$ cat config.mk
export PLATFORM = asap7
export DESIGN_NAME = int_muldiv_unit_flat
export DESIGN_NICKNAME = d
export VERILOG_FILES = /design/src/rtl/int_muldiv_unit_pkg.sv /design/src/rtl/int_muldiv_unit_if.sv /design/src/rtl/int_muldiv_unit_muldiv_step.sv /design/src/rtl/int_muldiv_unit.sv /design/src/flat_wrapper.sv
export SDC_FILE = /design/constraint.sdc
export NUM_CORES = 1
export LEC_CHECK = 0
export ABC_AREA = 1
export BUFFER_PORTS_ARGS = -buffer_cell BUFx2_ASAP7_75t_R
export CAP_MARGIN = 25
export CELL_PAD_IN_SITES_DETAIL_PLACEMENT = 1
export CELL_PAD_IN_SITES_GLOBAL_PLACEMENT = 1
export CORE_MARGIN = 1.2
export CORE_UTILIZATION = 40
export CORNER = BC
export DETAILED_ROUTE_END_ITERATION = 6
export PLACE_DENSITY = 0.7
export SLEW_MARGIN = 30
export SYNTH_ARGS = -nofsm -noshare
export SYNTH_HDL_FRONTEND = slang
export SYNTH_SLANG_ARGS = --single-unit
$ cat constraint.sdc
# times in ps, capacitances in fF
create_clock -name clk -period 860 [get_ports clk]
set_input_delay 86 -clock clk [delete_from_list [all_inputs] [get_ports clk]]
set_output_delay 86 -clock clk [all_outputs]
set_load 3 [all_outputs]
$ cat src/rtl/int_muldiv_unit_pkg.sv
// Shared execution-stage definitions: integer opcodes (also used by the ALU
// decode), the mul/div FSM state encoding and the step-counter width helper.
package int_muldiv_unit_pkg;

  localparam int OP_W = 4;

  localparam logic [OP_W-1:0] OP_MUL = 4'b0011;
  localparam logic [OP_W-1:0] OP_DIV = 4'b0100;
  localparam logic [OP_W-1:0] OP_MOD = 4'b0101;

  typedef enum logic [1:0] {
    ST_IDLE = 2'd0,
    ST_BUSY = 2'd1,
    ST_DONE = 2'd2
  } muldiv_state_e;

  // Counter must hold the value WIDTH itself, hence WIDTH+1 codes.
  function automatic int cnt_width(input int width);
    return $clog2(width + 1);
  endfunction

  localparam int CNT_W_DEFAULT = $clog2(32 + 1);

endpackage

$ cat src/rtl/int_muldiv_unit_if.sv
// Request/response bundle between the issue logic and the mul/div unit.
interface int_muldiv_unit_if
  import int_muldiv_unit_pkg::*;
#(
  parameter int WIDTH = 32
);

  logic              in_valid;
  logic              in_ready;
  logic [OP_W-1:0]   op;
  logic              is_signed;
  logic [WIDTH-1:0]  A;
  logic [WIDTH-1:0]  B;
  logic              flush;
  logic              out_valid;
  logic              out_ready;
  logic [WIDTH-1:0]  Z;
  logic              div_by_zero;
  logic              stall;

  modport master (
    output in_valid, op, is_signed, A, B, flush, out_ready,
    input  in_ready, out_valid, Z, div_by_zero, stall
  );

  modport slave (
    input  in_valid, op, is_signed, A, B, flush, out_ready,
    output in_ready, out_valid, Z, div_by_zero, stall
  );

endinterface

$ cat src/rtl/int_muldiv_unit_muldiv_step.sv
// One iteration of the iterative datapath. MUL: MSB-first shift-add into the
// accumulator (rem). DIV/MOD: one restoring-division step, quotient bits
// shifted into quo while the dividend bits shift out of its top.
module muldiv_step
  import int_muldiv_unit_pkg::*;
#(
  parameter int WIDTH = 32
) (
  input  logic             is_mul,
  input  logic [WIDTH-1:0] rem_in,
  input  logic [WIDTH-1:0] quo_in,
  input  logic [WIDTH-1:0] dvs,
  output logic [WIDTH-1:0] rem_out,
  output logic [WIDTH-1:0] quo_out
);

  logic signed [WIDTH:0] shifted;
  logic signed [WIDTH:0] diff;
  logic [WIDTH-1:0]      acc;

  // Select shift-add or restore-subtract for this iteration.
  always_comb begin
    shifted = {rem_in, quo_in[WIDTH-1]};
    diff    = shifted - $signed({1'b0, dvs});
    acc     = {rem_in[WIDTH-2:0], 1'b0} + (quo_in[WIDTH-1] ? dvs : '0);
    rem_out = shifted[WIDTH-1:0];
    quo_out = {quo_in[WIDTH-2:0], 1'b0};
    if (is_mul) begin
      rem_out = acc;
    end else if (!diff[WIDTH]) begin
      rem_out    = diff[WIDTH-1:0];
      quo_out[0] = 1'b1;
    end
  end

endmodule

$ cat src/rtl/int_muldiv_unit.sv
// Iterative integer multiply/divide/modulo unit. Works on operand magnitudes
// for WIDTH cycles, then applies the sign fix-up and holds the result until
// the consumer takes it.
module int_muldiv_unit
  import int_muldiv_unit_pkg::*;
#(
  parameter int WIDTH = 32
) (
  input logic clk,
  input logic reset,
  int_muldiv_unit_if.slave bus
);

  localparam int CNT_W = cnt_width(WIDTH);

  localparam logic [1:0] S_IDLE = ST_IDLE;
  localparam logic [1:0] S_BUSY = ST_BUSY;
  localparam logic [1:0] S_DONE = ST_DONE;

  logic [1:0]       state;
  logic [CNT_W-1:0] cnt;
  logic [WIDTH-1:0] z_q;
  logic             dbz_out_q;

  logic [OP_W-1:0]  op_q;
  logic             neg_q;
  logic             dbz_q;
  logic [WIDTH-1:0] rem_q;
  logic [WIDTH-1:0] quo_q;
  logic [WIDTH-1:0] dvs_q;

  logic [WIDTH-1:0] rem_nx;
  logic [WIDTH-1:0] quo_nx;
  logic             step_is_mul;

  logic             accept_slot;
  logic             acc_arith;
  logic             acc_neg;
  logic             acc_dbz;
  logic [WIDTH-1:0] mag_a;
  logic [WIDTH-1:0] mag_b;

  function automatic logic [WIDTH-1:0] magnitude(input logic [WIDTH-1:0] v,
                                                 input logic sg);
    return (sg && v[WIDTH-1]) ? -v : v;
  endfunction

  // The most-negative dividend has no positive twin, but its magnitude read as
  // unsigned is exact, so overflow cases come out right without special paths.
  function automatic logic [WIDTH-1:0] fixup(input logic [OP_W-1:0] op,
                                             input logic neg,
                                             input logic dbz,
                                             input logic [WIDTH-1:0] rem,
                                             input logic [WIDTH-1:0] quo);
    logic [WIDTH-1:0] r;
    case (op)
      OP_MUL:  r = rem;
      OP_DIV:  r = quo;
      OP_MOD:  r = rem;
      default: r = '0;
    endcase
    if (neg) r = -r;
    if (dbz && (op == OP_DIV)) r = '1;
    return r;
  endfunction

  assign accept_slot = (state == S_IDLE) && bus.in_valid;
  assign mag_a       = magnitude(bus.A, bus.is_signed);
  assign mag_b       = magnitude(bus.B, bus.is_signed);
  assign step_is_mul = (op_q == OP_MUL);

  // Result sign and divide-by-zero are decided once, from the raw operands.
  always_comb begin
    acc_arith = (bus.op == OP_MUL) || (bus.op == OP_DIV) || (bus.op == OP_MOD);
    acc_dbz   = ((bus.op == OP_DIV) || (bus.op == OP_MOD)) && (bus.B == '0);
    if (bus.op == OP_MOD) begin
      acc_neg = bus.is_signed & bus.A[WIDTH-1];
    end else begin
      acc_neg = bus.is_signed & acc_arith & (bus.A[WIDTH-1] ^ bus.B[WIDTH-1]);
    end
  end

  muldiv_step #(.WIDTH(WIDTH)) u_step (
    .is_mul  (step_is_mul),
    .rem_in  (rem_q),
    .quo_in  (quo_q),
    .dvs     (dvs_q),
    .rem_out (rem_nx),
    .quo_out (quo_nx)
  );

  // Operand capture at accept, then one datapath iteration per BUSY cycle.
  always_ff @(posedge clk) begin
    if (accept_slot) begin
      op_q  <= bus.op;
      neg_q <= acc_neg;
      dbz_q <= acc_dbz;
      rem_q <= '0;
      if (bus.op == OP_MUL) begin
        quo_q <= mag_b;
        dvs_q <= mag_a;
      end else begin
        quo_q <= mag_a;
        dvs_q <= mag_b;
      end
    end else if (state == S_BUSY) begin
      rem_q <= rem_nx;
      quo_q <= quo_nx;
    end
  end

  // FSM, step counter and the registered result.
  always_ff @(posedge clk) begin
    if (reset) begin
      state     <= S_IDLE;
      cnt       <= '0;
      z_q       <= '0;
      dbz_out_q <= 1'b0;
    end else if (bus.flush) begin
      state <= S_IDLE;
    end else begin
      case (state)
        S_IDLE: begin
          if (bus.in_valid) begin
            state <= S_BUSY;
            cnt   <= CNT_W'(WIDTH);
          end
        end
        S_BUSY: begin
          cnt <= cnt - CNT_W'(1);
          if (cnt == CNT_W'(1)) begin
            state     <= S_DONE;
            z_q       <= fixup(op_q, neg_q, dbz_q, rem_nx, quo_nx);
            dbz_out_q <= dbz_q;
          end
        end
        S_DONE: begin
          if (bus.out_ready) state <= S_IDLE;
        end
        default: state <= S_IDLE;
      endcase
    end
  end

  assign bus.in_ready    = (state == S_IDLE);
  assign bus.out_valid   = (state == S_DONE);
  assign bus.Z           = z_q;
  assign bus.div_by_zero = dbz_out_q;
  assign bus.stall       = (state == S_BUSY) ||
                           ((state == S_DONE) && !bus.out_ready) ||
                           (bus.in_valid && !bus.in_ready);

endmodule

$ cat src/flat_wrapper.sv
// flat-port wrapper written by rule: the top's interface ports become plain ports
module int_muldiv_unit_flat import int_muldiv_unit_pkg::*;
#(
  parameter int WIDTH = 32
)
  (clk, reset, bus_in_valid, bus_op, bus_is_signed, bus_A, bus_B, bus_flush, bus_out_ready, bus_in_ready, bus_out_valid, bus_Z, bus_div_by_zero, bus_stall);
  int_muldiv_unit_if #(.WIDTH(WIDTH)) bus_i ();
  input logic clk;
  input logic reset;
  input wire logic [$bits(bus_i.in_valid)-1:0] bus_in_valid;
  input wire logic [$bits(bus_i.op)-1:0] bus_op;
  input wire logic [$bits(bus_i.is_signed)-1:0] bus_is_signed;
  input wire logic [$bits(bus_i.A)-1:0] bus_A;
  input wire logic [$bits(bus_i.B)-1:0] bus_B;
  input wire logic [$bits(bus_i.flush)-1:0] bus_flush;
  input wire logic [$bits(bus_i.out_ready)-1:0] bus_out_ready;
  output wire logic [$bits(bus_i.in_ready)-1:0] bus_in_ready;
  output wire logic [$bits(bus_i.out_valid)-1:0] bus_out_valid;
  output wire logic [$bits(bus_i.Z)-1:0] bus_Z;
  output wire logic [$bits(bus_i.div_by_zero)-1:0] bus_div_by_zero;
  output wire logic [$bits(bus_i.stall)-1:0] bus_stall;
  assign bus_i.in_valid = bus_in_valid;
  assign bus_i.op = bus_op;
  assign bus_i.is_signed = bus_is_signed;
  assign bus_i.A = bus_A;
  assign bus_i.B = bus_B;
  assign bus_i.flush = bus_flush;
  assign bus_i.out_ready = bus_out_ready;
  assign bus_in_ready = bus_i.in_ready;
  assign bus_out_valid = bus_i.out_valid;
  assign bus_Z = bus_i.Z;
  assign bus_div_by_zero = bus_i.div_by_zero;
  assign bus_stall = bus_i.stall;
  int_muldiv_unit #(.WIDTH(WIDTH)) u_core (.clk(clk), .reset(reset), .bus(bus_i));
endmodule
$ cat asap7_excerpts/config.mk
# Excerpt of asap7/config.mk
# The design's config.mk overrides what is set with ?=.
export DONT_USE_CELLS          = *x1p*_ASAP7* *xp*_ASAP7*
export DONT_USE_CELLS          += SDF* ICG*
export IO_PLACER_H             ?= M4
export IO_PLACER_V             ?= M5
export PLACE_DENSITY ?= 0.60
export MIN_ROUTING_LAYER       ?= M2
export MIN_CLK_ROUTING_LAYER   ?= M4
export MAX_ROUTING_LAYER       ?= M7
$ cat asap7_excerpts/tech.lef
# Excerpt of asap7/lef/asap7_tech_1x_201209.lef
LAYER M1
  TYPE ROUTING ;
  DIRECTION VERTICAL ;
  PITCH 0.036 ;
  WIDTH 0.018 ;
END M1
LAYER M2
  TYPE ROUTING ;
  DIRECTION HORIZONTAL ;
  WIDTH 0.018 ;
  PITCH 0.045 0.036 ;
END M2
LAYER M3
  TYPE ROUTING ;
  DIRECTION VERTICAL ;
  PITCH 0.036 ;
  WIDTH 0.018 ;
END M3
LAYER M4
  TYPE ROUTING ;
  DIRECTION HORIZONTAL ;
  PITCH 0.048 ;
  WIDTH 0.024 ;
END M4
LAYER M5
  TYPE ROUTING ;
  DIRECTION VERTICAL ;
  PITCH 0.048 ;
  WIDTH 0.024 ;
END M5
LAYER M6
  TYPE ROUTING ;
  DIRECTION HORIZONTAL ;
  PITCH 0.064 ;
  WIDTH 0.032 ;
END M6
LAYER M7
  TYPE ROUTING ;
  DIRECTION VERTICAL ;
  PITCH 0.064 ;
  WIDTH 0.032 ;
  TYPE ROUTING ;
  DIRECTION VERTICAL ;
END M7
# Excerpt of asap7/lef/asap7sc7p5t_28_R_1x_220121a.lef
SITE asap7sc7p5t
  CLASS CORE ;
  SIZE 0.054 BY 0.270 ;
END asap7sc7p5t
$ cat asap7_excerpts/setRC.tcl
# Excerpt of asap7/setRC.tcl
# kohm/um and fF/um, for estimates until the routed wires are extracted.
set_layer_rc -layer M2 -resistance 4.62311E-02 -capacitance 1.84542E-01
set_layer_rc -layer M3 -resistance 3.63251E-02 -capacitance 1.53955E-01
set_layer_rc -layer M4 -resistance 2.03083E-02 -capacitance 1.89434E-01
set_layer_rc -layer M5 -resistance 1.93005E-02 -capacitance 1.71593E-01
set_layer_rc -layer M6 -resistance 1.18619E-02 -capacitance 1.76146E-01
set_layer_rc -layer M7 -resistance 1.25311E-02 -capacitance 1.47030E-01
set_wire_rc -signal -resistance 3.23151E-02 -capacitance 1.73323E-01
set_wire_rc -clock -resistance 5.13971E-02 -capacitance 1.44549E-01
$ cat asap7_excerpts/cells.lib
/* Excerpt of the cell library that the flow read, with its values unchanged. Cells: for some kinds
   of gate, the type with the most total area after synthesis of the first run. It also covers part
   of the worst setup path after layout of the first run. Some of that path's arcs have their delay
   table, in full. Units and nominal conditions, the same in each file, are given once. Other cells,
   attributes and tables are omitted. */
/* asap7/lib/NLDM/asap7sc7p5t_AO_RVT_FF_nldm_211120.lib.gz */
library (asap7sc7p5t_AO_RVT_FF_nldm_211120) {
  delay_model : table_lookup;
  capacitive_load_unit (1,ff);
  leakage_power_unit : "1pW";
  time_unit : "1ps";
  voltage_unit : "1V";
  nom_temperature : 0;
  nom_voltage : 0.77;
  operating_conditions (PVT_0P77V_0C) {
    process : 1;
    temperature : 0;
    voltage : 0.77;
  }
  lu_table_template (delay_template_7x7_x1) {
    variable_1 : input_net_transition;
    variable_2 : total_output_net_capacitance;
  }
  cell (AOI21x1_ASAP7_75t_R) {
    area : 0.11664;
    leakage_power () {
      value : 80.7926;
    }
    pin (Y) {
      direction : output;
      function : "(!A1 * !B) + (!A2 * !B)";
      max_capacitance : 23.04;
      timing () {
        related_pin : "A2";
        timing_sense : negative_unate;
        timing_type : combinational;
        cell_fall (delay_template_7x7_x1) {
          index_1 ("5, 10, 20, 40, 80, 160, 320");
          index_2 ("0.36, 0.72, 1.44, 2.88, 5.76, 11.52, 23.04");
          values ( \
            "5.28739, 6.04325, 7.53782, 10.4532, 16.2292, 27.7124, 50.6482", \
            "6.09042, 6.92913, 8.51255, 11.4528, 17.2284, 28.7081, 51.6415", \
            "7.27869, 8.257, 10.0469, 13.3079, 19.2672, 30.7599, 53.7138", \
            "8.80713, 10.0276, 12.2812, 16.0728, 22.8223, 34.6304, 57.8211", \
            "10.6259, 12.1806, 15.0858, 19.9442, 28.0086, 41.7777, 65.9898", \
            "12.4408, 14.5163, 18.3379, 24.6605, 35.0639, 52.0002, 79.5006", \
            "13.6855, 16.3585, 21.3921, 29.8121, 43.5337, 65.3478, 99.3846" \
          );
        }
      }
    }
    pin (A1) {
      direction : input;
      capacitance : 1.23979;
    }
    pin (A2) {
      direction : input;
      capacitance : 1.08977;
    }
    pin (B) {
      direction : input;
      capacitance : 1.24162;
    }
  }
}
/* asap7/lib/NLDM/asap7sc7p5t_OA_RVT_FF_nldm_211120.lib.gz */
library (asap7sc7p5t_OA_RVT_FF_nldm_211120) {
  lu_table_template (delay_template_7x7_x1) {
    variable_1 : input_net_transition;
    variable_2 : total_output_net_capacitance;
  }
  cell (OAI21x1_ASAP7_75t_R) {
    area : 0.11664;
    leakage_power () {
      value : 91.5746;
    }
    pin (Y) {
      direction : output;
      function : "(!A1 * !A2) + (!B)";
      max_capacitance : 46.08;
      timing () {
        related_pin : "A1";
        timing_sense : negative_unate;
        timing_type : combinational;
        cell_fall (delay_template_7x7_x1) {
          index_1 ("5, 10, 20, 40, 80, 160, 320");
          index_2 ("0.72, 1.44, 2.88, 5.76, 11.52, 23.04, 46.08");
          values ( \
            "5.76011, 7.29546, 10.2493, 16.0363, 27.5401, 50.4655, 96.3125", \
            "6.50992, 8.20331, 11.2231, 17.0461, 28.5725, 51.5101, 97.3531", \
            "7.56468, 9.48916, 12.9308, 18.9553, 30.5535, 53.5439, 99.3023", \
            "8.97011, 11.4134, 15.4485, 22.4005, 34.5899, 57.5673, 103.347", \
            "10.5055, 13.7112, 18.9404, 27.3377, 41.3182, 65.6091, 111.536", \
            "11.6569, 15.9235, 22.8045, 33.9155, 51.1717, 79.2584, 127.177", \
            "11.543, 17.2271, 26.591, 41.3114, 63.7565, 98.2684, 155.139" \
          );
        }
      }
    }
    pin (A1) {
      direction : input;
      capacitance : 1.23921;
    }
    pin (A2) {
      direction : input;
      capacitance : 1.07892;
    }
    pin (B) {
      direction : input;
      capacitance : 1.37889;
    }
  }
}
/* asap7/lib/NLDM/asap7sc7p5t_SIMPLE_RVT_FF_nldm_211120.lib.gz */
library (asap7sc7p5t_SIMPLE_RVT_FF_nldm_250407) {
  lu_table_template (delay_template_7x7) {
    variable_1 : input_net_transition;
    variable_2 : total_output_net_capacitance;
  }
  cell (NAND2x1_ASAP7_75t_R) {
    area : 0.08748;
    cell_leakage_power : 73.0228;
    leakage_power () {
      value : 73.0228;
    }
    pin (Y) {
      direction : output;
      function : "(!A) + (!B)";
      max_capacitance : 46.08;
    }
    pin (A) {
      direction : input;
      capacitance : 1.07898;
    }
    pin (B) {
      direction : input;
      capacitance : 1.08055;
    }
  }
  cell (NOR2x1_ASAP7_75t_R) {
    area : 0.08748;
    cell_leakage_power : 45.8729;
    leakage_power () {
      value : 45.8729;
    }
    pin (Y) {
      direction : output;
      function : "(!A * !B)";
      max_capacitance : 46.08;
      timing () {
        related_pin : "B";
        timing_sense : negative_unate;
        timing_type : combinational;
        cell_fall (delay_template_7x7) {
          index_1 ("5, 10, 20, 40, 80, 160, 320");
          index_2 ("0.72, 1.44, 2.88, 5.76, 11.52, 23.04, 46.08");
          values ( \
            "5.76459, 7.58798, 11.061, 17.8188, 31.1867, 57.8425, 111.108", \
            "7.09374, 9.07232, 12.5792, 19.3799, 32.7821, 59.4597, 112.744", \
            "8.81029, 11.4265, 15.6103, 22.5113, 35.9617, 62.696, 115.993", \
            "11.1162, 14.5169, 20.0074, 28.5541, 42.3803, 69.1332, 122.453", \
            "14.1667, 18.6409, 25.8586, 37.1815, 54.4579, 82.1005, 135.469", \
            "18.2503, 24.149, 33.5791, 48.4299, 71.3225, 106.142, 161.47", \
            "23.5388, 31.4111, 43.8414, 63.4648, 93.5587, 139.744, 209.659" \
          );
        }
      }
    }
    pin (A) {
      direction : input;
      capacitance : 1.08944;
    }
    pin (B) {
      direction : input;
      capacitance : 1.10419;
    }
  }
}
/* asap7/lib/NLDM/asap7sc7p5t_SEQ_RVT_FF_nldm_220123.lib */
library (asap7sc7p5t_SEQ_RVT_FF_nldm_220123) {
  cell (DFFHQNx1_ASAP7_75t_R) {
    area : 0.2916;
    leakage_power () {
      value : 150.698;
    }
    pin (QN) {
      direction : output;
      function : "IQN";
      max_capacitance : 46.08;
    }
    pin (CLK) {
      direction : input;
      capacitance : 0.52201;
    }
    pin (D) {
      direction : input;
      capacitance : 0.62135;
    }
    ff (IQN,IQNN) {
      clocked_on : "CLK";
      next_state : "!D";
    }
  }
}
**Word-level counts from Yosys, hierarchy flattened**

Cells that the tools add are included.

- Word-level logic and storage cells: 81
- Bits of input ports: 74
- Bits in registers: 143

- Add/sub/neg operators: 6
- Muxes and demuxes: 25
- Eq/ne operators: 12
- Reduce and logical (&&, ||, !) cells: 23
- Bitwise gates (word level): 5

Operators with widths:

| kind | count |
|---|---|
| $mux W32 | 15 |
| $neg A32 Y32 | 3 |
| $pmux W32 S2 | 1 |
| $sub A33 B33 Y33 | 1 |
| $add A32 B32 Y32 | 1 |
| $logic_not A32 Y1 | 1 |
| $eq A4 B3 Y1 const B | 4 |
| $pmux W6 S2 | 1 |
| $reduce_and A3 Y1 | 3 |
| $eq A4 B2 Y1 const B | 2 |
| $logic_and A1 B1 Y1 | 7 |
| $eq A6 B1 Y1 const B | 1 |
| $mux W2 | 3 |
| $mux W6 | 1 |
| $ne A2 B2 Y1 const B | 3 |
| $pmux W2 S3 | 1 |
| $sub A6 B1 Y6 const B | 1 |
| $logic_or A1 B1 Y1 | 5 |
| $reduce_bool A2 Y1 | 2 |
| $reduce_or A2 Y1 | 2 |
| $and A1 B1 Y1 | 3 |
| $mux W1 | 3 |
| $eq A2 B1 Y1 const B | 1 |
| $eq A2 B2 Y1 const B | 1 |
| 4 further kinds | 5 |

**Logic depth before layout (Yosys ltp)**

Gate-level depths: netlist of the first run.

- Depth after elaboration: 11
- Mapped depth: 25

**Hierarchy**

Synthesis of the first run repeated with hierarchy kept, for this count alone.

- Cell total of the unflattened synthesis: 2566
- Area total of the unflattened synthesis: 273.958 um^2

Modules (own cells, without submodules):

| module | area each (um^2) | cells each | instances |
|---|---|---|---|
| int_muldiv_unit | 160.847 | 1432 | 1 |
| muldiv_step | 113.112 | 1134 | 1 |

**Worst setup path before layout of the first run**

No wires, ideal clock.

- Path kind: register to register
- Start: reg u_core.quo_q[31]
- End: reg u_core.z_q[10], in the netlist u_core.bus.Z[10]
- Path slack: 444.3 ps
- Buffers on the path: 2
- Library setup time: 15.1 ps
- Clock period less this slack: 415.7 ps
- Stages on the path, launching flop included: 23
- Arrival: 400.6 ps
- Cell sequence: DFFHQNx1 BUFx4f INVx1 NOR2x1 FAx1 INVx1 NOR2x1 OAI21x1 OAI21x1 NAND2x1 AOI21x1 OAI21x1 NAND2x2 BUFx6f OAI21x1 OAI21x1 AOI21x1 NAND2x1 NOR2x1 NAND2x1 OAI21x1 XOR2x2 OA21x2

- Word-level cells in the longest chain between the ends: 11
- Elaborated cells on any way between the ends: 15
- Those cells by class: add/sub (3); mux (12)

RTL lines:

| item | line | RTL |
|---|---|---|
| from (decl) | int_muldiv_unit.sv:29 | `logic [WIDTH-1:0] quo_q;` |
| from (signal assigned) | int_muldiv_unit.sv:100 | `quo_q <= mag_b;` |
| from (signal assigned) | int_muldiv_unit.sv:103 | `quo_q <= mag_a;` |
| from (signal assigned) | int_muldiv_unit.sv:108 | `quo_q <= quo_nx;` |
| $sub A33 B33 Y33 or $mux W32 (tied branches) | int_muldiv_unit_muldiv_step.sv:24, int_muldiv_unit_muldiv_step.sv:25 |  |
| $mux W1, or another cell as far along | int_muldiv_unit_muldiv_step.sv:30 | `end else if (!diff[WIDTH]) begin` |
| $mux W1 or $mux W32 (tied branches) | int_muldiv_unit_muldiv_step.sv:28 | `if (is_mul) begin` |
| $pmux W32 S2 * | int_muldiv_unit.sv:56 | `case (op)` |
| $mux W32 * | int_muldiv_unit.sv:131 | `if (cnt == CNT_W'(1)) begin` |
| $mux W32 * | int_muldiv_unit.sv:122 | `case (state)` |
| $mux W32 * | int_muldiv_unit.sv:119 | `end else if (bus.flush) begin` |
| $mux W32 * | int_muldiv_unit.sv:114 | `if (reset) begin` |
| $neg A32 Y32 | int_muldiv_unit.sv:62 | `if (neg) r = -r;` |
| $mux W32 * | int_muldiv_unit.sv:62 |  |
| $mux W32 * | int_muldiv_unit.sv:63 | `if (dbz && (op == OP_DIV)) r = '1;` |
| to (signal assigned) | int_muldiv_unit.sv:133 | `z_q <= fixup(op_q, neg_q, dbz_q, rem_nx, quo_nx);` |
| to (decl) | int_muldiv_unit.sv:22 | `logic [WIDTH-1:0] z_q;` |

Every way passes the cells marked *; elsewhere a longest branch is shown, timed or not. The select of a mux whose other input is x is not followed.
A chain may end at the register's enable or synchronous reset.

**Worst setup path after layout of the first run**

- Start: reg u_core.quo_q[31]
- End: reg u_core.z_q[28], in the netlist u_core.bus.Z[28]

The elaborated chain is that of the path after synthesis.

**Use of the excerpt's cells after synthesis of the first run**

Instances and area:

| cell | count | area (um^2) |
|---|---|---|
| DFFHQNx1 | 143 | 41.699 |
| AOI21x1 | 268 | 31.260 |
| OAI21x1 | 253 | 29.510 |
| NAND2x1 | 319 | 27.906 |
| NOR2x1 | 313 | 27.381 |
| types not in the excerpt (37) | 1329 | 118.710 |
| all cells | 2625 | 276.466 |

**Slew, load and delay along the final worst setup path of the first run**

Extracted parasitics: loads include the wires, and delays are computed at the effective capacitance, not at the whole load.

- Path kind: register to register
- Launch clock arrival: 73.0 ps

Arc by arc:

| cell | timing arc | edge in and out | wire delay to the input (ps) | slew at the input (ps) | load (fF) | cell delay (ps) | arrival at the output (ps) |
|---|---|---|---|---|---|---|---|
| DFFHQNx1 | CLK to QN | rise to fall | 0.0 | 11.5 | 1.55 | 38.1 | 111.2 |
| INVx1 | A to Y | fall to rise | 0.0 | 18.0 | 16.26 | 48.0 | 159.3 |
| NOR2x1 | B to Y | rise to fall | 0.9 | 105.1 | 4.32 | 34.3 | 194.4 |
| FAx1 | CI to CON | fall to rise | 0.4 | 45.0 | 2.07 | 32.4 | 227.2 |
| INVx1 | A to Y | rise to fall | 0.1 | 44.8 | 3.85 | 22.1 | 249.5 |
| NOR2x1 | A to Y | fall to rise | 0.4 | 29.7 | 1.21 | 12.5 | 262.4 |
| OAI21x1 | A2 to Y | rise to fall | 0.1 | 13.7 | 2.30 | 10.9 | 273.4 |
| OAI21x1 | A2 to Y | fall to rise | 0.2 | 17.8 | 3.47 | 17.7 | 291.3 |
| NAND2x1 | B to Y | rise to fall | 0.2 | 26.7 | 1.17 | 9.7 | 301.2 |
| AOI21x1 | A2 to Y | fall to rise | 0.1 | 12.5 | 2.72 | 14.4 | 315.8 |
| OAI21x1 | A1 to Y | rise to fall | 0.3 | 22.8 | 4.45 | 16.4 | 332.4 |
| NAND2x2 | A to Y | fall to rise | 0.7 | 29.8 | 53.41 | 68.7 | 401.8 |
| BUFx3 | A to Y | rise to rise | 1.5 | 186.4 | 19.13 | 45.1 | 448.4 |
| OAI21x1 | A2 to Y | rise to fall | 6.9 | 51.3 | 2.09 | 15.0 | 470.3 |
| OAI21x1 | A1 to Y | fall to rise | 0.2 | 34.1 | 1.82 | 18.1 | 488.5 |
| AOI21x1 | A2 to Y | rise to fall | 0.1 | 22.0 | 8.28 | 23.5 | 512.1 |
| NAND2x1 | A to Y | fall to rise | 2.7 | 74.3 | 2.54 | 30.7 | 545.5 |
| NOR2x1 | A to Y | rise to fall | 0.3 | 34.5 | 2.28 | 18.5 | 564.3 |
| NAND2x2 | B to Y | fall to rise | 0.2 | 21.3 | 3.81 | 14.6 | 579.1 |
| OAI21x1 | A2 to Y | rise to fall | 0.3 | 19.7 | 3.01 | 13.5 | 592.8 |
| NAND2x1 | B to Y | fall to rise | 0.2 | 34.7 | 1.22 | 14.8 | 607.8 |
| AOI21x1 | A2 to Y | rise to fall | 0.1 | 21.1 | 1.20 | 9.6 | 617.5 |
| AOI21x1 | A2 to Y | fall to rise | 0.1 | 32.8 | 0.67 | 12.1 | 629.6 |

- Arrival: 629.7 ps
- Required time: 906.7 ps
- Path slack: 277.0 ps

==> results.sh, run 1 <==
export IMPL_worstPathRequired_ps=907
export IMPL_crit_arrival_ps=630
export IMPL_synth_area_leaders="DFFHQNx1 (15%), AOI21x1 (11%), OAI21x1 (11%)"
export IMPL_nFillCells=4712
export IMPL_htreeDepth=4
export IMPL_routabilityCongestion=0.640
export IMPL_cpPeakStageDelay_ps=69
export IMPL_cts_hold_buffers=0
export IMPL_netlist_area_um2=276
export IMPL_hpwl_um=6630
export IMPL_grt_overflow_total=0
export IMPL_stdcell_count=2895
export IMPL_cts_buffer_depth=2
export IMPL_placed_area_um2=281
export IMPL_period_minus_slack_ps=583
export IMPL_setup_viol=0
export IMPL_crit_type="reg -> reg"
export IMPL_pre_cts_ws_ps=293
export IMPL_cp_start_kind="flip-flop"
export IMPL_io_buffers=109
export IMPL_dieArea_um2=823
export IMPL_ys_types=42
export IMPL_slowest_stage="NAND2x2"
export IMPL_synth_largest_area_cell="DFFHQNx1"
export IMPL_wl_m2_um=3200
export IMPL_fin_ws_ps=277
export IMPL_path_max_fanout=37
export IMPL_crit_path_end_kind="flip-flop"
export IMPL_grt_pass1_wl_um=11700
export IMPL_wl_m3_um=3840
export IMPL_area_growth_syn_to_layout_pct=5.04
export IMPL_period_share_pct=67.8
export IMPL_syn_area_per_cell_um2=0.105
export IMPL_synth_seq_area_share_pct=15.1
export IMPL_syn_nets=2701
export IMPL_rsz0062_at_grt="no"
export IMPL_timing_critical_path_mode_cell="OAI21x1"
export IMPL_cts_tree="built"
export IMPL_max_cap_violations=0
export IMPL_cts_made_buffers=17
export IMPL_fin_skew_ps=23.7
export IMPL_synth_top_area_share_pct=15.1
export IMPL_worstHoldPathType="in -> reg"
export IMPL_crit_chain="INVx1, NOR2x1, FAx1, INVx1, NOR2x1, OAI21x1, OAI21x1, NAND2x1, AOI21x1, OAI21x1, NAND2x2, BUFx3, OAI21x1, OAI21x1, AOI21x1, NAND2x1, NOR2x1, NAND2x2, OAI21x1, NAND2x1, AOI21x1, AOI21x1"
export IMPL_antenna_cells=0
export IMPL_core_area_um2=680
export IMPL_status="finished clean"
export IMPL_grt_max_degree=63
export IMPL_layout_drive_gt1_share_pct=20.8
export IMPL_dp_cells=2859
export IMPL_max_freq_mhz=1720
export IMPL_postLayoutCellArea_um2=290
export IMPL_path_buf_inv=3
export IMPL_cts_sinks=143
export IMPL_clk_pin_slew_ps=15
export IMPL_drt_total_wl_um=7890
export IMPL_relSlewSlack_pct=31.9
export IMPL_die_w_um=28.7
export IMPL_cp_top_family="simple AND/OR/NAND/NOR gates"
export IMPL_ys_warn_count=1
export IMPL_clock_latency_ps=78
export IMPL_ys_seq_elements=143
export IMPL_die_y_um=28.7
export IMPL_setup_tns_ps=0
export IMPL_drt_iter0_markers=333
export IMPL_nets=2717
export IMPL_worst_slew_pin_transition_ps=218
export IMPL_via_per_inst=7.55
export IMPL_p_per_area_nw_per_um2=4810
export IMPL_synthCells=2625
export IMPL_async_flop_share_pct=0
export IMPL_max_vdd_ir_drop_v=0.00183
export IMPL_finalPower_mw=1.40
export IMPL_grtUsageTotal_pct=11.3
export IMPL_row_count=96
export IMPL_hold_viol_final=0
export IMPL_pin_count=110
export IMPL_first_pass_iters=4
export IMPL_start_util_pct=40.6
export IMPL_drc_errors=0
export IMPL_cts_resized=0
export IMPL_clock_tree_root_cell="BUFx8"
export IMPL_synth_common_cells="INVx1 (441), NAND2x1 (319), NOR2x1 (313), AOI21x1 (268), OAI21x1 (253)"
export IMPL_wl_per_cell_um=2.73
export IMPL_maxSlewViolCount=0
export IMPL_grt_pass1_vias=20500
export IMPL_yosysMostFrequentCell="INVx1"
export IMPL_route_antenna_remaining_nets=0
export IMPL_post_cts_setup_buffers=0
export IMPL_p_leak_nw=197
export IMPL_vias=21900
export IMPL_synthFlopType="DFFHQNx1"
export IMPL_wl_m4_um=605
## per-layer routing
metal  vias up  part of all wire [%]  global-route usage [%]
M1        8444                     -                       -
M2       12300                    41                    26.7
M3         997                    49                    23.1
M4         133                   7.7                    2.37
M5           6                   2.8                    2.57
M6           6                 0.025                  0.0223
M7           -                  0.30                   0.304
## worst reg2reg max path, delay by kind of cell, from the launching register on
kind	cells	stage delay, ps
compound gates	10	159
buf+inv	3	117
simple gates	8	209
flops	1	38
fa+ha+maj	1	33
## state kept, by name (all words and copies together) (netlist names)
register,flops
u_core.bus.Z,32
u_core.dvs_q,32
u_core.op_q,4
u_core.cnt,6
u_core.rem_q,32
u_core.dbz_q,1
u_core.state,2
u_core.bus.div_by_zero,1
u_core.neg_q,1
u_core.quo_q,32
## per-stage QoR
stage	util, %	hold slack (ps)
6_report	42.7	21.8
2_1_floorplan	-	35.0
3_3_place_gp	41.3	35.8
4_1_cts	42.5	27.1
3_5_place_dp	41.3	35.9
5_1_grt	42.7	20.6
## cell type report
class                   instances  area [um2]  area share, %
clock buffers                  19        5.77           1.99
clock inverters                13        2.42          0.833
inverters                     451        19.9           6.85
multi-input cells            1904         204           70.1
flip-flops and latches        143        41.7           14.4
well taps                     241        7.03           2.42
repair buffers                124        9.96           3.43
## power by group
part | leakage (nW) | switching (mW) | total [mW] | internal [mW]
Combinational | 168 | 0.429 | 0.706 | 0.277
Sequential | 22.7 | 0.0485 | 0.339 | 0.291
Clock | 6.98 | 0.141 | 0.351 | 0.210
Total | 197 | 0.619 | 1.40 | 0.778
## path summary, 6_finish.rpt
path	from	endpoint	slack, ps	cells after the start
worst max-delay path	u_core.quo_q[31]$_DFFE_PP_	u_core.bus.Z[28]$_SDFFE_PP0P_	277	22
worst min-delay path	bus_op[3]	u_core.op_q[3]$_DFFE_PP_	22	2
worst max register to register	u_core.quo_q[31]$_DFFE_PP_	u_core.bus.Z[28]$_SDFFE_PP0P_	277	22
worst min register to register	u_core.quo_q[6]$_DFFE_PP_	u_core.quo_q[6]$_DFFE_PP_	37	1
## logic make-up (layout without fill, tap and decap cells)
group,Yosys count,after routing,synth area share [%]
adder cells (fa/ha/maj),2,2,0.148
AND/OR/NAND/NOR,859,859,28.7
buffers and inverters,578,607,11.3
flip-flops,143,143,15.1
AO/OA/AOI/OAI,876,876,35.1
XOR/XNOR,167,167,9.72
## cell usage in the layout (no fill, tap or decap), drive strengths merged
master   Yosys  routed
FA           2       2
OAI21      253     253
NOR3         5       5
OA211        6       6
XNOR2       38      38
AOI22       17      17
AND2        72      72
OAI22       18      18
AND5         2       2
AND4         4       4
OR5          5       5
CKINVDC      0       5
XOR2       129     129
OR2         25      25
OA21        85      85
AO21       183     183
NAND2      332     332
DFFHQN     143     143
AO32        32      32
BUF        127     143
OR4          2       2
AOI211       1       1
OA22         7       7
NOR2       325     325
AND3        45      45
AOI21      268     268
AO22         6       6
INV        451     459
OR3         16      16
NAND3       26      26
(Power assumes the default switching activity.)
==> run 2: changes to the inputs <==
--- a/config.mk
+++ b/config.mk
@@ -14,7 +14,7 @@
 export CORE_UTILIZATION = 40
 export CORNER = BC
 export DETAILED_ROUTE_END_ITERATION = 6
-export PLACE_DENSITY = 0.7
+export PLACE_DENSITY = 0.73
 export SLEW_MARGIN = 30
 export SYNTH_ARGS = -nofsm -noshare
 export SYNTH_HDL_FRONTEND = slang
==> constraint.sdc (replaced) <==
# times in ps, capacitances in fF
create_clock -name clk -period 500 [get_ports clk]
set_input_delay 50 -clock clk [delete_from_list [all_inputs] [get_ports clk]]
set_output_delay 50 -clock clk [all_outputs]
set_load 3 [all_outputs]
==> results.sh, run 2 (synthesis results as in run 1) <==
export IMPL_max_freq_mhz=2030
export IMPL_setup_viol=0
export IMPL_htreeDepth=4
export IMPL_layout_drive_gt1_share_pct=21.8
export IMPL_clock_tree_root_cell="BUFx8"
export IMPL_grt_use_m3_pct=23.7
export IMPL_cts_sinks=143
export IMPL_top_usage_layer="M2"
export IMPL_wl_m3_um=3930
export IMPL_routabilityCongestion=0.643
export IMPL_wl_m2_um=3210
export IMPL_clock_latency_ps=66
export IMPL_finish_utilization_pct=43.1
export IMPL_fin_ws_ps=8.43
export IMPL_period_share_pct=98.3
export IMPL_dieArea_um2=823
export IMPL_maxSlewViolCount=0
export IMPL_pin_count=110
export IMPL_final_common_cell="INVx1"
export IMPL_route_antenna_remaining_nets=0
export IMPL_cts_tree="built"
export IMPL_fin_skew_ps=9.29
export IMPL_via_per_inst=7.52
export IMPL_wl_per_cell_um=2.75
export IMPL_grt_pass1_wl_um=11900
export IMPL_grt_overflow_total=0
export IMPL_crit_path_end_kind="flip-flop"
export IMPL_nFillCells=4661
export IMPL_worstPathRequired_ps=549
export IMPL_first_pass_iters=4
export IMPL_cts_made_buffers=17
export IMPL_p_per_area_nw_per_um2=8310
export IMPL_startpoint="u_core.quo_q[31]$_DFFE_PP_"
export IMPL_wl_m4_um=714
export IMPL_die_y_um=28.7
export IMPL_drc_errors=0
export IMPL_core_area_um2=680
export IMPL_row_count=96
export IMPL_min_from="bus_flush"
export IMPL_io_buffers=109
export IMPL_grtUsageTotal_pct=11.6
export IMPL_grt_max_degree=68
export IMPL_worst_slew_pin_transition_ps=201
export IMPL_max_cap_violations=0
export IMPL_cts_resized=0
export IMPL_grt_pass1_vias=20700
export IMPL_drt_total_wl_um=8050
export IMPL_status="finished clean"
export IMPL_postLayoutCellArea_um2=293
export IMPL_vias=22000
export IMPL_crit_arrival_ps=540
export IMPL_start_util_pct=40.6
export IMPL_drt_iter0_markers=361
export IMPL_area_growth_syn_to_layout_pct=5.98
export IMPL_hpwl_um=6840
export IMPL_final_cell_mix="INVx1 (439), NAND2x1 (319), NOR2x1 (313)"
export IMPL_hold_viol_final=0
export IMPL_crit_type="reg -> reg"
export IMPL_cp_start_kind="flip-flop"
export IMPL_setup_tns_ps=0
export IMPL_pre_cts_ws_ps=43.5
export IMPL_worstHoldPathType="in -> reg"
export IMPL_globalRoutem4Util_pct=2.92
export IMPL_rsz0062_at_grt="no"
export IMPL_period_minus_slack_ps=492
export IMPL_finalPower_mw=2.43
export IMPL_nets=2749
export IMPL_max_vdd_ir_drop_v=0.00265
export IMPL_antenna_cells=0
export IMPL_die_w_um=28.7
export IMPL_clk_pin_slew_ps=14
export IMPL_relSlewSlack_pct=37.3
export IMPL_cts_buffer_depth=2
export IMPL_p_leak_nw=201
export IMPL_path_max_fanout=33
export IMPL_m2_usage_pct=27.3
export IMPL_r2r_start="u_core.quo_q[31]$_DFFE_PP_"
export IMPL_placed_area_um2=284
## run 2: cell count changes in the layout (fill, tap and decap cells not counted), moves of 2 or more
cell,delta
BUFx10,-2
BUFx2,+4
BUFx3,+23
BUFx6f,+7
CKINVDCx5p33,-3
## run 2: final timing paths
kind / to / slack (ps) / depth (start not counted)
worst min register to register: u_core.quo_q[6]$_DFFE_PP_ / 37 / 1
worst max-delay path: u_core.bus.Z[29]$_SDFFE_PP0P_ / 8 / 23
worst max register to register: u_core.bus.Z[29]$_SDFFE_PP0P_ / 8 / 23
worst min-delay path: u_core.state[0]$_SDFFE_PP0P_ / 9 / 3
## run 2: layout make-up
type | instances | area [um2] | share of cell area [%]
Multi-Input combinational cell | 1904 | 204 | 69.5
Clock buffer | 21 | 6.33 | 2.16
Timing Repair Buffer | 156 | 12.9 | 4.39
Tap cell | 241 | 7.03 | 2.40
Sequential cell | 143 | 41.7 | 14.2
Clock inverter | 11 | 1.56 | 0.532
Inverter | 451 | 19.9 | 6.79
## run 2: through the flow
step	hold WS (ps)	cells
after global placement	35.7	2889
after CTS	5.41	2925
final	9.40	2927
after floorplan	35.0	2625
after detailed placement	35.8	2889
after global routing	8.81	2927
## run 2: critical path, cell delays in order, from the launching register on
cell and delay, ps:
DFFHQNx1 42, INVx1 12, NOR2x1 19, FAx1 24
INVx1 23, NOR2x1 14, OAI21x1 15, OAI21x1 15
NAND2x1 14, AOI21x1 12, OAI21x1 22, NAND2x2 16
BUFx6f 20, NAND2x1 40, INVx1 14, OAI21x1 17
AOI21x1 18, NAND2x1 19, NOR2x1 14, NAND2x1 12
OAI21x1 13, NAND2x1 16, AOI21x1 10, AOI21x1 12
## run 2: repair_timing
action,CTS,global route
hold buffers,4,0
setup buffers,0,0
endpoints found under the hold margin,4,0
## run 2: routing by layer
metal / up-vias / share of wire, %
M1: 8508 / -
M2: 12300 / 40
M3: 1076 / 49
M4: 103 / 8.9
M5: 2 / 2.4
M6: 0 / 0.012
M7: - / 0
## run 2: power breakdown
| group | switching, mW | total (mW) | internal [mW] |
|---|---|---|---|
| Clock | 0.237 | 0.618 | 0.381 |
| Sequential | 0.0716 | 0.572 | 0.500 |
| Combinational | 0.760 | 1.24 | 0.484 |
==> run 3: changes to the inputs <==
--- a/config.mk
+++ b/config.mk
@@ -10,11 +10,11 @@
 export CAP_MARGIN = 25
 export CELL_PAD_IN_SITES_DETAIL_PLACEMENT = 1
 export CELL_PAD_IN_SITES_GLOBAL_PLACEMENT = 1
-export CORE_MARGIN = 1.2
-export CORE_UTILIZATION = 40
+export CORE_MARGIN = 0.5
+export CORE_UTILIZATION = 44
 export CORNER = BC
 export DETAILED_ROUTE_END_ITERATION = 6
-export PLACE_DENSITY = 0.73
+export PLACE_DENSITY = 0.79
 export SLEW_MARGIN = 30
 export SYNTH_ARGS = -nofsm -noshare
 export SYNTH_HDL_FRONTEND = slang
==> results.sh, run 3 (synthesis results as in run 1) <==
export IMPL_crit_arrival_ps=519
export IMPL_drc_errors=0
export IMPL_finalPower_mw=2.42
export IMPL_dp_cells=2823
export IMPL_hold_viol_final=0
export IMPL_cts_sinks=143
export IMPL_pin_count=110
export IMPL_crit_path_end_kind="flip-flop"
export IMPL_post_cts_setup_buffers=0
export IMPL_worst_slew_pin_transition_ps=261
export IMPL_pre_cts_ws_ps=38.3
export IMPL_postLayoutCellArea_um2=290
export IMPL_wl_per_cell_um=2.69
export IMPL_dieArea_um2=679
export IMPL_cts_buffer_depth=2
export IMPL_status="finished clean"
export IMPL_worstHoldPathType="in -> reg"
export IMPL_row_count=92
export IMPL_io_buffers=109
export IMPL_core_area_um2=621
export IMPL_finish_utilization_pct=46.7
export IMPL_drt_iter0_markers=371
export IMPL_stdcell_count=2861
export IMPL_placed_area_um2=282
export IMPL_grt_pass1_vias=21100
export IMPL_hold_slack_ps=8.03
export IMPL_final_cell_mix="INVx1 (439), NAND2x1 (319), NOR2x1 (313)"
export IMPL_setup_tns_ps=0
export IMPL_routabilityCongestion=0.619
export IMPL_cts_made_buffers=17
export IMPL_max_cap_violations=0
export IMPL_htreeDepth=4
export IMPL_relSlewSlack_pct=18.4
export IMPL_grt_max_degree=92
export IMPL_max_freq_mhz=2150
export IMPL_nets=2740
export IMPL_worstPathRequired_ps=554
export IMPL_fin_skew_ps=16.5
export IMPL_die_y_um=26.1
export IMPL_layout_drive_gt1_share_pct=21.5
export IMPL_antenna_cells=0
export IMPL_setup_viol=0
export IMPL_final_common_cell="INVx1"
export IMPL_p_per_area_nw_per_um2=8340
export IMPL_max_vdd_ir_drop_v=0.00354
export IMPL_p_leak_nw=200
export IMPL_start_util_pct=44.5
export IMPL_fin_ws_ps=35.0
export IMPL_cts_tree="built"
export IMPL_grtUsageTotal_pct=13.7
export IMPL_cp_start_kind="flip-flop"
export IMPL_path_max_fanout=44
export IMPL_die_w_um=26.1
export IMPL_route_antenna_remaining_nets=0
export IMPL_rsz0062_at_grt="no"
export IMPL_clk_pin_slew_ps=11
export IMPL_clock_tree_root_cell="BUFx8"
export IMPL_area_growth_syn_to_layout_pct=4.97
export IMPL_vias=22000
export IMPL_period_share_pct=93.0
export IMPL_grt_overflow_total=0
export IMPL_period_minus_slack_ps=465
export IMPL_first_pass_iters=4
export IMPL_crit_type="reg -> reg"
export IMPL_drt_total_wl_um=7690
export IMPL_grt_pass1_wl_um=11600
export IMPL_via_per_inst=7.68
export IMPL_hpwl_um=6470
export IMPL_maxSlewViolCount=0
export IMPL_clock_latency_ps=71
## run 3: area by class of cell
type / instances / area [um2]
well taps: 184 / 5.37
multi-input cells: 1904 / 204
clock inverters: 8 / 1.01
fillers: 4458 / 331
flip-flops and latches: 143 / 41.7
repair buffers: 147 / 12.0
clock buffers: 24 / 6.59
inverters: 451 / 19.9
## run 3: path summary, 6_finish.rpt
path,from,end,slack (ps),depth (start not counted)
worst max register to register,u_core.quo_q[31]$_DFFE_PP_,u_core.bus.Z[29]$_SDFFE_PP0P_,35,21
worst min register to register,u_core.quo_q[6]$_DFFE_PP_,u_core.quo_q[6]$_DFFE_PP_,36,1
worst min-delay path,bus_flush,u_core.state[0]$_SDFFE_PP0P_,8,3
worst max-delay path,u_core.quo_q[31]$_DFFE_PP_,u_core.bus.Z[29]$_SDFFE_PP0P_,35,21
## run 3: repair_timing
action | CTS | global route
endpoints found under the hold margin | 4 | 0
resized for setup | 0 | 0
hold buffers | 4 | 0
## run 3: critical path, stage by stage (launching register included)
cell and delay, ps:
DFFHQNx1 40, BUFx6f 32, OR3x1 40, NAND2x1 26, INVx1 20, NAND2x1 21, NOR2x1 22, NAND2x1 26
NOR2x1 19, INVx1 11, NOR2x1 16, NOR3x1 13, OAI21x1 13, OAI21x1 14, AOI21x1 20, NAND2x1 23
NOR2x1 13, NAND2x1 12, OAI21x1 12, NAND2x1 15, AOI21x1 11, AOI21x1 13
## run 3: per-layer routing
| layer | share of wire [%] | vias up | wire (um) | track usage [%] |
|---|---|---|---|---|
| M2 | 39 | 12200 | 2960 | 31.8 |
| M1 | - | 8490 | - | - |
| M3 | 50 | 1186 | 3860 | 28.9 |
| M6 | 0 | 0 | 0 | 0 |
| M5 | 2.5 | 0 | 195 | 2.71 |
| M7 | 0 | - | 0 | 0 |
| M4 | 8.7 | 125 | 669 | 2.97 |
## run 3: report_power, final
part           total, mW  switching [mW]  internal [mW]
Combinational       1.23           0.750          0.482
Clock              0.611           0.223          0.388
Sequential         0.576          0.0750          0.500
